$ cat src/rtl/eth_font_pkg.sv
// Shared constants, state encoding and byte classifiers for the UDP-payload
// to font-glyph SD address generator.
package eth_font_pkg;

   localparam logic [31:0] AsciiBaseDef = 32'd12_713_984;
   localparam logic [31:0] GbkBaseDef   = 32'd12_779_520;

   // Bytes per glyph expressed as shift amounts (256 and 512 bytes).
   localparam int unsigned AsciiShift = 8;
   localparam int unsigned GbkShift   = 9;

   localparam logic [7:0] GbkLeadMin   = 8'h81;
   localparam logic [7:0] GbkLeadMax   = 8'hFE;
   localparam logic [7:0] GbkTrailMin  = 8'h40;
   localparam logic [7:0] GbkTrailMax  = 8'hFE;
   localparam logic [7:0] GbkTrailHole = 8'h7F;
   localparam logic [7:0] GbkTrailHi   = 8'h80;
   localparam logic [14:0] GbkRowLen   = 15'd190;

   typedef enum logic {
      StLead  = 1'b0,
      StTrail = 1'b1
   } font_state_e;

   function automatic logic is_gbk_lead(input logic [7:0] b);
      return (b >= GbkLeadMin) && (b <= GbkLeadMax);
   endfunction

   function automatic logic is_gbk_trail(input logic [7:0] b);
      return (b >= GbkTrailMin) && (b <= GbkTrailMax) && (b != GbkTrailHole);
   endfunction

endpackage

$ cat src/rtl/eth_font_addr_calc.sv
// Combinational glyph address: ASCII uses lead as the character byte,
// GBK folds the lead/trail pair into a 15-bit table index.
module eth_font_addr_calc
   import eth_font_pkg::*;
#(
   parameter logic [31:0] ASCII_BASE = AsciiBaseDef,
   parameter logic [31:0] GBK_BASE   = GbkBaseDef
) (
   input  logic [7:0]  lead,
   input  logic [7:0]  trail,
   input  logic        is_gbk,
   output logic [31:0] addr
);

   logic [14:0] row;
   logic [14:0] col;
   logic [14:0] idx;

   always_comb begin
      row = 15'(lead - GbkLeadMin);
      // Trail codes skip 0x7F, so the upper half sits one slot lower.
      col = 15'(trail - GbkTrailMin) - 15'(trail >= GbkTrailHi);
      idx = row * GbkRowLen + col;
      if (is_gbk) begin
         addr = ({17'd0, idx} << GbkShift) + GBK_BASE;
      end else begin
         addr = ({24'd0, lead} << AsciiShift) + ASCII_BASE;
      end
   end

endmodule

$ cat src/rtl/eth_font_addr_gen.sv
// Converts a UDP payload byte stream (ASCII/GBK) into a per-glyph SD address
// stream with a one-entry output register, frame glyph count and error pulses.
module eth_font_addr_gen
   import eth_font_pkg::*;
#(
   parameter logic [31:0] ASCII_BASE = AsciiBaseDef,
   parameter logic [31:0] GBK_BASE   = GbkBaseDef,
   parameter int unsigned MAX_FONTS  = 60
) (
   input  logic        rgmii_clk,
   input  logic        rstn,
   input  logic        in_valid,
   input  logic [7:0]  in_data,
   input  logic        in_last,
   output logic        in_ready,
   output logic        out_valid,
   output logic [31:0] out_addr,
   output logic        out_is_gbk,
   input  logic        out_ready,
   output logic [6:0]  font_count,
   output logic        frame_done,
   output logic        err_orphan,
   output logic        err_invalid,
   output logic        err_overflow
);

   localparam logic [6:0] MaxCnt = 7'(MAX_FONTS);

   font_state_e state_q, state_d;
   logic [7:0]  lead_q, lead_d;
   logic [6:0]  cnt_q, cnt_d;
   logic [6:0]  font_count_q, font_count_d;
   logic        out_valid_q, out_valid_d;
   logic [31:0] out_addr_q, out_addr_d;
   logic        out_is_gbk_q, out_is_gbk_d;
   logic        frame_done_q, frame_done_d;
   logic        err_orphan_q, err_orphan_d;
   logic        err_invalid_q, err_invalid_d;
   logic        err_overflow_q, err_overflow_d;

   logic        accept;
   logic        glyph;
   logic        glyph_gbk;
   logic        cnt_inc;
   logic [31:0] calc_addr;

   assign in_ready = !out_valid_q || out_ready;
   assign accept   = in_valid && in_ready;

   eth_font_addr_calc #(
      .ASCII_BASE (ASCII_BASE),
      .GBK_BASE   (GBK_BASE)
   ) u_calc (
      .lead   ((state_q == StTrail) ? lead_q : in_data),
      .trail  (in_data),
      .is_gbk (state_q == StTrail),
      .addr   (calc_addr)
   );

   always_comb begin
      state_d        = state_q;
      lead_d         = lead_q;
      cnt_d          = cnt_q;
      font_count_d   = font_count_q;
      out_valid_d    = out_valid_q && !out_ready;
      out_addr_d     = out_addr_q;
      out_is_gbk_d   = out_is_gbk_q;
      frame_done_d   = 1'b0;
      err_orphan_d   = 1'b0;
      err_invalid_d  = 1'b0;
      err_overflow_d = 1'b0;
      glyph          = 1'b0;
      glyph_gbk      = 1'b0;
      cnt_inc        = 1'b0;

      if (accept) begin
         unique case (state_q)
            StLead: begin
               if (in_data < 8'h80) begin
                  glyph = 1'b1;
               end else if (is_gbk_lead(in_data)) begin
                  if (in_last) begin
                     err_orphan_d = 1'b1;
                  end else begin
                     state_d = StTrail;
                     lead_d  = in_data;
                  end
               end else begin
                  err_invalid_d = 1'b1;
               end
            end
            StTrail: begin
               state_d = StLead;
               if (is_gbk_trail(in_data)) begin
                  glyph     = 1'b1;
                  glyph_gbk = 1'b1;
               end else begin
                  err_invalid_d = 1'b1;
               end
            end
            default: state_d = StLead;
         endcase

         cnt_inc = glyph && (cnt_q < MaxCnt);
         if (glyph && !cnt_inc) begin
            err_overflow_d = 1'b1;
         end
         if (cnt_inc) begin
            out_valid_d  = 1'b1;
            out_addr_d   = calc_addr;
            out_is_gbk_d = glyph_gbk;
         end

         if (in_last) begin
            frame_done_d = 1'b1;
            font_count_d = cnt_q + 7'(cnt_inc);
            cnt_d        = 7'd0;
            state_d      = StLead;
         end else begin
            cnt_d = cnt_q + 7'(cnt_inc);
         end
      end
   end

   always_ff @(posedge rgmii_clk) begin
      if (!rstn) begin
         state_q        <= StLead;
         lead_q         <= 8'd0;
         cnt_q          <= 7'd0;
         font_count_q   <= 7'd0;
         out_valid_q    <= 1'b0;
         out_addr_q     <= 32'd0;
         out_is_gbk_q   <= 1'b0;
         frame_done_q   <= 1'b0;
         err_orphan_q   <= 1'b0;
         err_invalid_q  <= 1'b0;
         err_overflow_q <= 1'b0;
      end else begin
         state_q        <= state_d;
         lead_q         <= lead_d;
         cnt_q          <= cnt_d;
         font_count_q   <= font_count_d;
         out_valid_q    <= out_valid_d;
         out_addr_q     <= out_addr_d;
         out_is_gbk_q   <= out_is_gbk_d;
         frame_done_q   <= frame_done_d;
         err_orphan_q   <= err_orphan_d;
         err_invalid_q  <= err_invalid_d;
         err_overflow_q <= err_overflow_d;
      end
   end

   assign out_valid    = out_valid_q;
   assign out_addr     = out_addr_q;
   assign out_is_gbk   = out_is_gbk_q;
   assign font_count   = font_count_q;
   assign frame_done   = frame_done_q;
   assign err_orphan   = err_orphan_q;
   assign err_invalid  = err_invalid_q;
   assign err_overflow = err_overflow_q;

endmodule

$ cat config.mk
export PLATFORM = ihp-sg13g2
export DESIGN_NAME = eth_font_addr_gen
export DESIGN_NICKNAME = d
export VERILOG_FILES = /design/src/rtl/eth_font_pkg.sv /design/src/rtl/eth_font_addr_calc.sv /design/src/rtl/eth_font_addr_gen.sv
export SDC_FILE = /design/constraint.sdc
export NUM_CORES = 1
export LEC_CHECK = 0
export BUFFER_PORTS_ARGS = -buffer_cell sg13g2_buf_2
export CAP_MARGIN = 20
export CORE_UTILIZATION = 39
export DETAILED_ROUTE_END_ITERATION = 6
export HOLD_SLACK_MARGIN = 0.03
export PLACE_DENSITY_LB_ADDON = 0.2
export SYNTH_ARGS = -nofsm -noshare
export SYNTH_HDL_FRONTEND = slang
export SYNTH_HIERARCHICAL = 1
export SYNTH_SLANG_ARGS = --single-unit
$ cat constraint.sdc
create_clock -name rgmii_clk -period 7.3 [get_ports rgmii_clk]
set_input_delay 0.365 -clock rgmii_clk [delete_from_list [all_inputs] [get_ports rgmii_clk]]
set_output_delay 0.365 -clock rgmii_clk [all_outputs]
set_load 0.03 [all_outputs]
==> metrics.cfg, run 1 <==
[sta]
worstMarginPinSlew_ns=0.527
period_share_pct=57.9
slew_viol_final=0
skew_ns=0.00597
maxSlewHeadroom_pct=79.0
period_needed_ns=4.23
clock.fmax_ghz=0.237
hold_viol=0
drv_fanout=1
finalWorstSetupSlack_ns=3.07
setup_viol=0
rsz0062_at_grt=false
setup_tns_ns=0
timing.hold.ws_ns=0.282

[place]
gp_congestion=0.502
port_buffers=58
place_hpwl_microns=21000
post_dp_cell_area_sq_mm=0.0129
dpl_worst_slack_ns=3.09

[layout]
diodes=0
final_cell_area_sq_mm=0.0136
seq_area_sq_mm=0.00299
final_util_pct=44.5
nFillCells=1948
layout-drive-gt1-share_pct=8.46
final_common_cell=nand2_1
multi_input_area_sq_mm=0.00809
finalNetCount=1088
area_growth_pct=12.3
final_cell_mix=nand2_1 (84), o21ai_1 (76), buf_1 (75)

[critical_path]
cp-start-kind=flop
reg2reg_depth=21
critPathKind=flop to flop
rr_endpoint=out_addr[23]
rr_startpoint=state_q
reg2reg_slack_ns=3.07
worstSetupEndpointType=flop
worstPathRequired_ns=7.48
critPathMaxFanout=8
worstPathArrival_ns=4.40

[floorplan]
io_pins=59
num_rows=46
start_util_pct=39.7
dieWidth_microns=211
core_area_sq_mm=0.0306
n_tap_cell=0
die_h_microns=211
die_area_sq_mm=0.0447

[power]
irDropWorstVdd_v=0.00467
combPwrFrac_pct=42.2
p_clk_share_pct=28.3
leakage_nw=1120
p_switching_uw=513
switching_share_pct=31.9
power_density_mw_per_mm2=118
p_int_mw=1.09
power_frac_seq_pct=29.6

[global_routing]
grt_max_degree=17
track_usage_pct=7.81
grt_pass1_wl_microns=41900
grt-ovfl-total=0
antenna_found_initial=0
grt_pass1_vias=6686

[clock_network]
cts_root_buf=buf_8
cts_tree=done
h-tree-depth=4
insertion_delay_ns=0.29
cts.sinks=61
cts_buffers=17
post-cts-setup-buffer-count=0
cts_resized=0
cts_buffer_depth=2
clkTransAtPathRegs_ns=0.03
cts_hold_buf=0

[hold_path]
hp-start=font_count[4]
min_path_cells=2
min_path_type=flop to flop
min_to=font_count[4]

[synth]
netlist_instances=943
ys_ff_latch=61
syn_area_sq_mm=0.0121
yosysUniqueCellTypes=41
yosysSeqAreaShare_pct=24.6
syn_avg_cell_area_sq_um=12.9
ys_warn_count=4

[routing]
ant_nets=0
drt-initial-drc-count=338
drt_wl_total_microns=26000
drt-wirelength-per-cell_microns=24.1
vias=6647
dr.pass1.iters=5
drc=0
via_per_inst=6.18

[run_status]
outcome=finished with violations
violations=max-fanout violations

[job]
max-cap-violations=0

flip-flops by register name, summed over array words and instances (netlist names):
| name | flops |
|---|---|
| frame_done | 1 |
| err_overflow | 1 |
| out_addr | 32 |
| lead_q | 8 |
| state_q | 1 |
| err_invalid | 1 |
| err_orphan | 1 |
| out_valid | 1 |
| out_is_gbk | 1 |
| font_count | 7 |
| cnt_q | 7 |
logic make-up after synthesis:
family                 after synthesis  synth area share (%)
multiplexers                        63                  9.65
flip-flops                          61                  24.6
XOR/XNOR                            81                  9.68
AO/OA/AOI/OAI                      212                  18.0
AND/OR/NAND/NOR                    398                  29.2
other                                2                 0.119
buffers and inverters              126                  8.69
per-stage QoR:
step           power (mW)  instances
3_3_place_gp         1.15       1056
4_1_cts              1.62       1076
2_1_floorplan        1.04       1017
5_1_grt              1.71       1076
3_5_place_dp         1.15       1056
6_report             1.61       1076
worst max-delay path: stages (launching register included):
cell and delay, ns:
dfrbpq_1 0.28, buf_1 0.20, buf_1 0.20, mux2_1 0.31, buf_1 0.20, or2_1 0.14
mux2_1 0.11, a221oi_1 0.33, nand3_1 0.30, a21oi_2 0.17, xor2_1 0.23, mux2_1 0.26
a221oi_1 0.17, xor2_1 0.16, nor4_1 0.31, nand3b_1 0.15, mux2_1 0.14, o21ai_1 0.07
xnor2_1 0.12, nand2b_1 0.09, mux2_1 0.10, and2_1 0.08
power by group through the flow:
| stage | Combinational (mW) | Sequential (mW) | Clock, mW |
|---|---|---|---|
| 6_report | 0.678 | 0.476 | 0.455 |
| 3_5_place_dp | 0.674 | 0.480 | 0 |
| 3_3_place_gp | 0.673 | 0.480 | 0 |
| 4_1_cts | 0.677 | 0.476 | 0.462 |
| 2_1_floorplan | 0.555 | 0.489 | 0 |
| 5_1_grt | 0.756 | 0.477 | 0.476 |
cell usage after synthesis, drive strengths merged:
cell     n  area [sq um]
o21ai   76           689
and3    10           127
tielo    1          7.26
buf     94           882
or2     13           118
xnor2   65           943
nand3b   9           114
a221oi  27           392
nor3    28           254
nor2b   22           203
mux4     1          38.1
or4      3          43.5
and2    60           544
nand2b  36           337
xor2    16           232
mux2    62          1130
nand2   85           621
or3      5          63.5
dfrbpq  61          2990
nor4    14           163
a22oi   21           228
nand3   29           263
a21o    18           229
nand4   12           131
nor2    67           494
tiehi    1          7.26
inv     32           174
a21oi   70           651
and4     5          74.4
how the worst max path moves through the flow:
stage | startpoint | end
finish | state_q | out_addr[23]
global route | state_q | out_addr[23]
CTS | state_q | out_addr[23]
detailed placement | in_data[0] | out_addr[23]
global placement | in_data[4] | out_addr[23]
floorplan | state_q | out_addr[23]
final cells by class:
cell class / count / area share [%]
Timing Repair Buffer: 133 / 7.85
Clock inverter: 3 / 0.120
Sequential cell: 61 / 21.9
Inverter: 32 / 1.28
Multi-Input combinational cell: 754 / 59.3
Tie cell: 76 / 4.04
Clock buffer: 17 / 5.49
metal layers:
| layer | global-route usage, % | wire [microns] |
|---|---|---|
| Metal5 | 0 | 20 |
| Metal4 | 0.0297 | 1000 |
| Metal3 | 12.5 | 11500 |
| Metal2 | 19.4 | 13400 |
Power figures use the tool's default switching activity.
==> inputs of run 2 (changes only) <==
==> constraint.sdc (replaced) <==
create_clock -name rgmii_clk -period 3.5 [get_ports rgmii_clk]
set_input_delay 0.175 -clock rgmii_clk [delete_from_list [all_inputs] [get_ports rgmii_clk]]
set_output_delay 0.175 -clock rgmii_clk [all_outputs]
set_load 0.03 [all_outputs]
==> run 2 against run 1 <==
Compared with the run above:
- the flow still finishes with violations (max-fanout violations)
- worst setup slack got worse by 3.0 ns
- clock power rose by 120%
- maximum frequency rose by 22%
- critical endpoint unchanged
- non-clock buffer count rose by 115
==> metrics.cfg, run 2 (synthesis results as in run 1) <==
[run_status]
outcome=finished with violations  ; unchanged
violations=max-fanout violations  ; unchanged

[clock_network]
cts_hold_buf=0  ; unchanged
h-tree-depth=4  ; unchanged
cts_buffers=17  ; unchanged
insertion_delay_ns=0.30  ; was 0.29 ns
cts.sinks=61  ; unchanged
clkTransAtPathRegs_ns=0.03  ; about the same
cts_tree=done  ; unchanged
cts_buffer_depth=2  ; unchanged
cts_root_buf=buf_8  ; unchanged

[critical_path]
worstPathArrival_ns=3.65  ; was 4.40 ns
critPathMaxFanout=5  ; was 8
crit_start=state_q  ; unchanged
path_common_cell=xnor2_1  ; was mux2_1
worstSetupEndpointType=flop  ; unchanged
rr_startpoint=state_q  ; unchanged
worstPathRequired_ns=3.68  ; was 7.48 ns
crit_chain=mux2_2, or4_1, mux2_2, xnor2_1, a221oi_1, buf_2, nand3_1, a21oi_2, xor2_1, buf_1, mux2_1, a221oi_1, xor2_1, xnor2_1, xnor2_1, or3_1, a21oi_2, o21ai_1, xnor2_1, nand2b_1, mux2_1, and2_1  ; was buf_1, buf_1, mux2_1, buf_1, or2_1, mux2_1, a221oi_1, nand3_1, a21oi_2, xor2_1, mux2_1, a221oi_1, xor2_1, nor4_1, nand3b_1, mux2_1, o21ai_1, xnor2_1, nand2b_1, mux2_1, and2_1
reg2reg_depth=22  ; was 21
crit_slowest_cell=or4_1  ; was a221oi_1
critPathMaxStageDelay_ns=0.24  ; was 0.33 ns
critPathKind=flop to flop  ; unchanged
cp-start-kind=flop  ; unchanged

[sta]
drv_fanout=1  ; unchanged
rsz0062_at_grt=true  ; was false
setup_tns_ns=0  ; unchanged
period_needed_ns=3.47  ; was 4.23 ns
hold_viol=0  ; unchanged
clock.fmax_ghz=0.288  ; was 0.237 GHz
worstMarginPinSlew_ns=0.392  ; was 0.527 ns
timing.hold.ws_ns=0.141  ; was 0.282 ns
period_share_pct=99.1  ; was 57.9%
finalWorstSetupSlack_ns=0.0313  ; was 3.07 ns
slew_viol_final=0  ; unchanged
maxSlewHeadroom_pct=84.4  ; was 79.0%
setup_viol=0  ; unchanged
skew_ns=0.00808  ; was 0.00597 ns

[place]
dpl_worst_slack_ns=-0.00964  ; was 3.09 ns
port_buffers=58  ; unchanged
gp_congestion=0.500  ; was 0.502
place_inst=1140  ; was 1056
place_hpwl_microns=22200  ; was 21000 microns
post_dp_cell_area_sq_mm=0.0135  ; was 0.0129 sq mm

[layout]
instances_no_fill=1203  ; was 1076
diodes=0  ; unchanged
layout-drive-gt1-share_pct=11.7  ; was 8.46%
largest_register_ffs=32  ; unchanged
final_cell_area_sq_mm=0.0147  ; was 0.0136 sq mm
final_util_pct=48.1  ; was 44.5%
area_growth_pct=21.2  ; was 12.3%
final_common_cell=buf_1  ; was nand2_1
finalNetCount=1203  ; was 1088
final_cell_mix=buf_1 (173), buf_2 (85), nand2_1 (82)  ; was nand2_1 (84), o21ai_1 (76), buf_1 (75)
nFillCells=1981  ; was 1948

[power]
leakage_nw=1040  ; was 1120 nW
p_switching_mw=1.18  ; was 513 uW
power_frac_seq_pct=27.0  ; was 29.6%
p_int_mw=2.49  ; was 1.09 mW
switching_share_pct=32.2  ; was 31.9%
p_clk_share_pct=27.4  ; was 28.3%
power_density_mw_per_mm2=249  ; was 118 mW/mm^2
combPwrFrac_pct=45.5  ; was 42.2%
fin_total_pwr_mw=3.67  ; was 1.61 mW
irDropWorstVdd_v=0.00992  ; was 0.00467 V

[routing]
drc=0  ; unchanged
via_per_inst=5.94  ; was 6.18
drt_wl_total_microns=27700  ; was 26000 microns
drt-wirelength-per-cell_microns=23.0  ; was 24.1 microns
dr.pass1.iters=5  ; unchanged
ant_nets=0  ; unchanged
vias=7144  ; was 6647
drt-initial-drc-count=419  ; was 338

[global_routing]
grt_pass1_wl_microns=44100  ; was 41900 microns
grt_max_degree=17  ; unchanged
antenna_found_initial=0  ; unchanged
track_usage_pct=8.20  ; was 7.81%
grt_pass1_vias=7152  ; was 6686
grt-ovfl-total=0  ; unchanged

[floorplan]
num_rows=46  ; unchanged
n_tap_cell=0  ; unchanged
start_util_pct=39.7  ; unchanged
die_area_sq_mm=0.0447  ; unchanged
dieWidth_microns=211  ; unchanged
core_area_sq_mm=0.0306  ; unchanged
io_pins=59  ; unchanged
die_h_microns=211  ; unchanged

[hold_path]
hp-start=rstn  ; was font_count[4]
min_path_type=primary input to flop  ; was flop to flop
min_path_cells=3  ; was 2

[job]
max-cap-violations=0  ; unchanged

run 2: worst paths after layout:
| kind | endpoint | slack [ns] |
|---|---|---|
| worst min register to register | font_count[0] | 0.29 |
| worst min-delay path | out_valid | 0.14 |
| worst max register to register | out_addr[23] | 0.03 |
| worst max-delay path | out_addr[23] | 0.03 |
run 2: layout make-up:
class / count / area (sq um) / share of cell area (%)
Inverter: 32 / 176 / 1.20
Clock buffer: 29 / 836 / 5.68
Clock inverter: 3 / 16.3 / 0.111
Sequential cell: 61 / 2990 / 20.3
Multi-Input combinational cell: 754 / 8170 / 55.5
Timing Repair Buffer: 248 / 1980 / 13.4
Tie cell: 76 / 552 / 3.75
run 2: routing by layer:
layer	global-route usage [%]	vias up	wire length [microns]
Metal4	0.0198	0	871
Metal2	20.6	3261	14700
Metal3	13.0	164	12200
Metal1	-	3719	-
Metal5	0	-	0
run 2: critical path, delay by kind of cell (launching register included):
family                 cells  cell delay (ns)
flip-flops                 1             0.22
multiplexers               4             0.67
buffers and inverters      2             0.24
XOR/XNOR                   6             0.89
AND/OR/NAND/NOR            5             0.67
AO/OA/AOI/OAI              5             0.67
run 2: timing repair:
action / in CTS / in global routing
setup buffers: 0 / 31
cloned: 0 / 0
gates resized for setup: 1 / 32
setup endpoints to repair: 1 / 6
pin swaps: 1 / 27
run 2: power by group through the flow:
stage                     clock network, mW  logic, mW  registers [mW]
after global routing                   1.05       1.84           0.994
after CTS                              1.02       1.57           0.992
after floorplan                           0       1.16            1.02
after global placement                    0       1.55            1.00
final                                  1.01       1.67           0.992
after detailed placement                  0       1.56            1.00
==> inputs of run 3 (changes only) <==
--- a/config.mk
+++ b/config.mk
@@ -7,7 +7,7 @@
 export LEC_CHECK = 0
 export BUFFER_PORTS_ARGS = -buffer_cell sg13g2_buf_2
 export CAP_MARGIN = 20
-export CORE_UTILIZATION = 39
+export CORE_UTILIZATION = 35
 export DETAILED_ROUTE_END_ITERATION = 6
 export HOLD_SLACK_MARGIN = 0.03
 export PLACE_DENSITY_LB_ADDON = 0.2
==> run 3 against run 2 <==
Compared with the run above:
- the run still ends with max-fanout violations unresolved
- hold slack worse by 0.048 ns
- clock-buffer cell count unchanged
- maximum frequency is 1.6% higher
- cell area grew 4.3%
- via count grew 1.4%
- total power grew 3.6%
- flip-flop and latch count unchanged
- global-route usage down 0.66 points
- combinational power increased by 8%
- critical path depth increased by 3
- non-clock buffer count rose by 68
- critical endpoint is now out_addr[21]
==> metrics.cfg, run 3 (synthesis results as in run 1) <==
[layout]
seq_area_sq_mm=0.00299  ; unchanged
multi_input_area_sq_mm=0.00822  ; was 0.00817 sq mm
final_cell_mix=buf_1 (225), buf_2 (94), nand2_1 (82)  ; was buf_1 (173), buf_2 (85), nand2_1 (82)
layout-drive-gt1-share_pct=12.7  ; was 11.7%
largest_register_ffs=32  ; unchanged
final_cell_area_sq_mm=0.0153  ; was 0.0147 sq mm
area_growth_pct=26.4  ; was 21.2%
finalNetCount=1271  ; was 1203
final_util_pct=45.5  ; was 48.1%
nFillCells=2137  ; was 1981
final_common_cell=buf_1  ; unchanged
diodes=0  ; unchanged

[power]
irDropWorstVdd_v=0.00737  ; was 0.00992 V
fin_total_pwr_mw=3.80  ; was 3.67 mW
leakage_nw=1220  ; was 1040 nW
power_density_mw_per_mm2=248  ; was 249 mW/mm^2

[run_status]
outcome=finished with violations  ; unchanged
violations=max-fanout violations  ; unchanged

[routing]
ant_nets=0  ; unchanged
vias=7247  ; was 7144
via_per_inst=5.70  ; was 5.94
dr.pass1.iters=4  ; was 5
drc=0  ; unchanged
drt-initial-drc-count=376  ; was 419
drt_wl_total_microns=28000  ; was 27700 microns
drt-wirelength-per-cell_microns=22.0  ; was 23.0 microns

[critical_path]
path_common_cell=buf_1  ; was xnor2_1
worstSetupEndpointType=flop  ; unchanged
crit_slowest_cell=dfrbpq_2  ; was or4_1
critPathKind=flop to flop  ; unchanged
rr_startpoint=state_q  ; unchanged
critPathMaxFanout=7  ; was 5
critical-path-top-delay-family=simple AND/OR/NAND/NOR gates  ; was XOR/XNOR gates
worstPathRequired_ns=3.67  ; was 3.68 ns
worstPathBufferInverterCount=7  ; was 2
critPathMaxStageDelay_ns=0.23  ; was 0.24 ns
cp-start-kind=flop  ; unchanged
worstPathArrival_ns=3.59  ; was 3.65 ns
crit_start=state_q  ; unchanged

[clock_network]
insertion_delay_ns=0.30  ; about the same
cts_buffer_depth=2  ; unchanged
cts_buffers=17  ; unchanged
cts.sinks=61  ; unchanged
cts_tree=done  ; unchanged
clkTransAtPathRegs_ns=0.03  ; about the same
cts_hold_buf=0  ; unchanged
h-tree-depth=4  ; unchanged
cts_root_buf=buf_8  ; unchanged

[global_routing]
grt_pass1_vias=7201  ; was 7152
grt_pass1_wl_microns=44000  ; was 44100 microns
grtUsagemetal3_pct=12.9  ; was 13.0%
busiest_layer=Metal2  ; unchanged
grt_max_degree=17  ; unchanged
antenna_found_initial=0  ; unchanged
grt_util_metal4_pct=0.0898  ; was 0.0198%
track_usage_pct=7.55  ; was 8.20%
grt-ovfl-total=0  ; unchanged
grt_util_metal2_pct=17.6  ; was 20.6%

[sta]
hold_viol=0  ; unchanged
rsz0062_at_grt=true  ; unchanged
maxSlewHeadroom_pct=84.9  ; was 84.4%
drv_fanout=1  ; unchanged
skew_ns=0.0117  ; was 0.00808 ns
worstMarginPinSlew_ns=0.378  ; was 0.392 ns
period_needed_ns=3.41  ; was 3.47 ns
clock.fmax_ghz=0.293  ; was 0.288 GHz
period_share_pct=97.5  ; was 99.1%
timing.hold.ws_ns=0.0932  ; was 0.141 ns
finalWorstSetupSlack_ns=0.0869  ; was 0.0313 ns
setup_viol=0  ; unchanged
slew_viol_final=0  ; unchanged

[floorplan]
start_util_pct=36.0  ; was 39.7%
core_area_sq_mm=0.0337  ; was 0.0306 sq mm
io_pins=59  ; unchanged
dieWidth_microns=221  ; was 211 microns
die_h_microns=221  ; was 211 microns
n_tap_cell=0  ; unchanged
num_rows=48  ; was 46
die_area_sq_mm=0.0490  ; was 0.0447 sq mm

[hold_path]
hp-start=rstn  ; unchanged
min_path_type=primary input to flop  ; unchanged

[place]
place_hpwl_microns=22800  ; was 22200 microns
port_buffers=58  ; unchanged
gp_congestion=0.491  ; was 0.500
dpl_worst_slack_ns=-0.00326  ; was -0.00964 ns
post_dp_cell_area_sq_mm=0.0141  ; was 0.0135 sq mm

[job]
max-cap-violations=0  ; unchanged

[run 3: cell types whose count changed in the layout (fill, tap and decap cells not counted), moves of 3 or more]
cell	previous run	this run
buf_1	173	225
buf_2	85	94
buf_4	1	5
a21oi_1	66	63
a21oi_2	4	7
buf_8	2	5
[run 3: layout make-up]
| class | count | area share [%] |
|---|---|---|
| flip-flops and latches | 61 | 19.5 |
| clock buffers | 29 | 5.45 |
| inverters | 32 | 1.13 |
| repair buffers | 316 | 16.7 |
| multi-input cells | 754 | 53.5 |
| tie cells | 76 | 3.59 |
| clock inverters | 3 | 0.106 |
[run 3: routing by layer]
metal	wire, microns	up-vias
Metal4	703	2
Metal2	14400	3240
Metal1	-	3857
Metal3	12900	148
Metal5	10	-
[run 3: worst paths after layout]
check                  end  slack, ns  depth (start not counted)
max reg2reg   out_addr[21]       0.09                         25
max           out_addr[21]       0.09                         25
min reg2reg  font_count[3]       0.29                          2
min           out_addr[10]       0.09                          2
[run 3: through the flow]
step,setup TNS [ns],instances
floorplan,0,1017
global placement,0,1210
detailed placement,-0.00326,1210
CTS,0,1242
global route,-0.579,1271
finish,0,1271
[run 3: what timing repair did]
item	in CTS	in global routing
gates resized for setup	1	40
pin swaps	0	43
endpoints found under the setup margin	1	6
endpoints found under the hold margin	0	0
setup buffers	0	30
[run 3: report_power, final]
part           internal (mW)  switching [mW]
combinational          0.876           0.929
sequential             0.981          0.0109
clock                  0.724           0.280
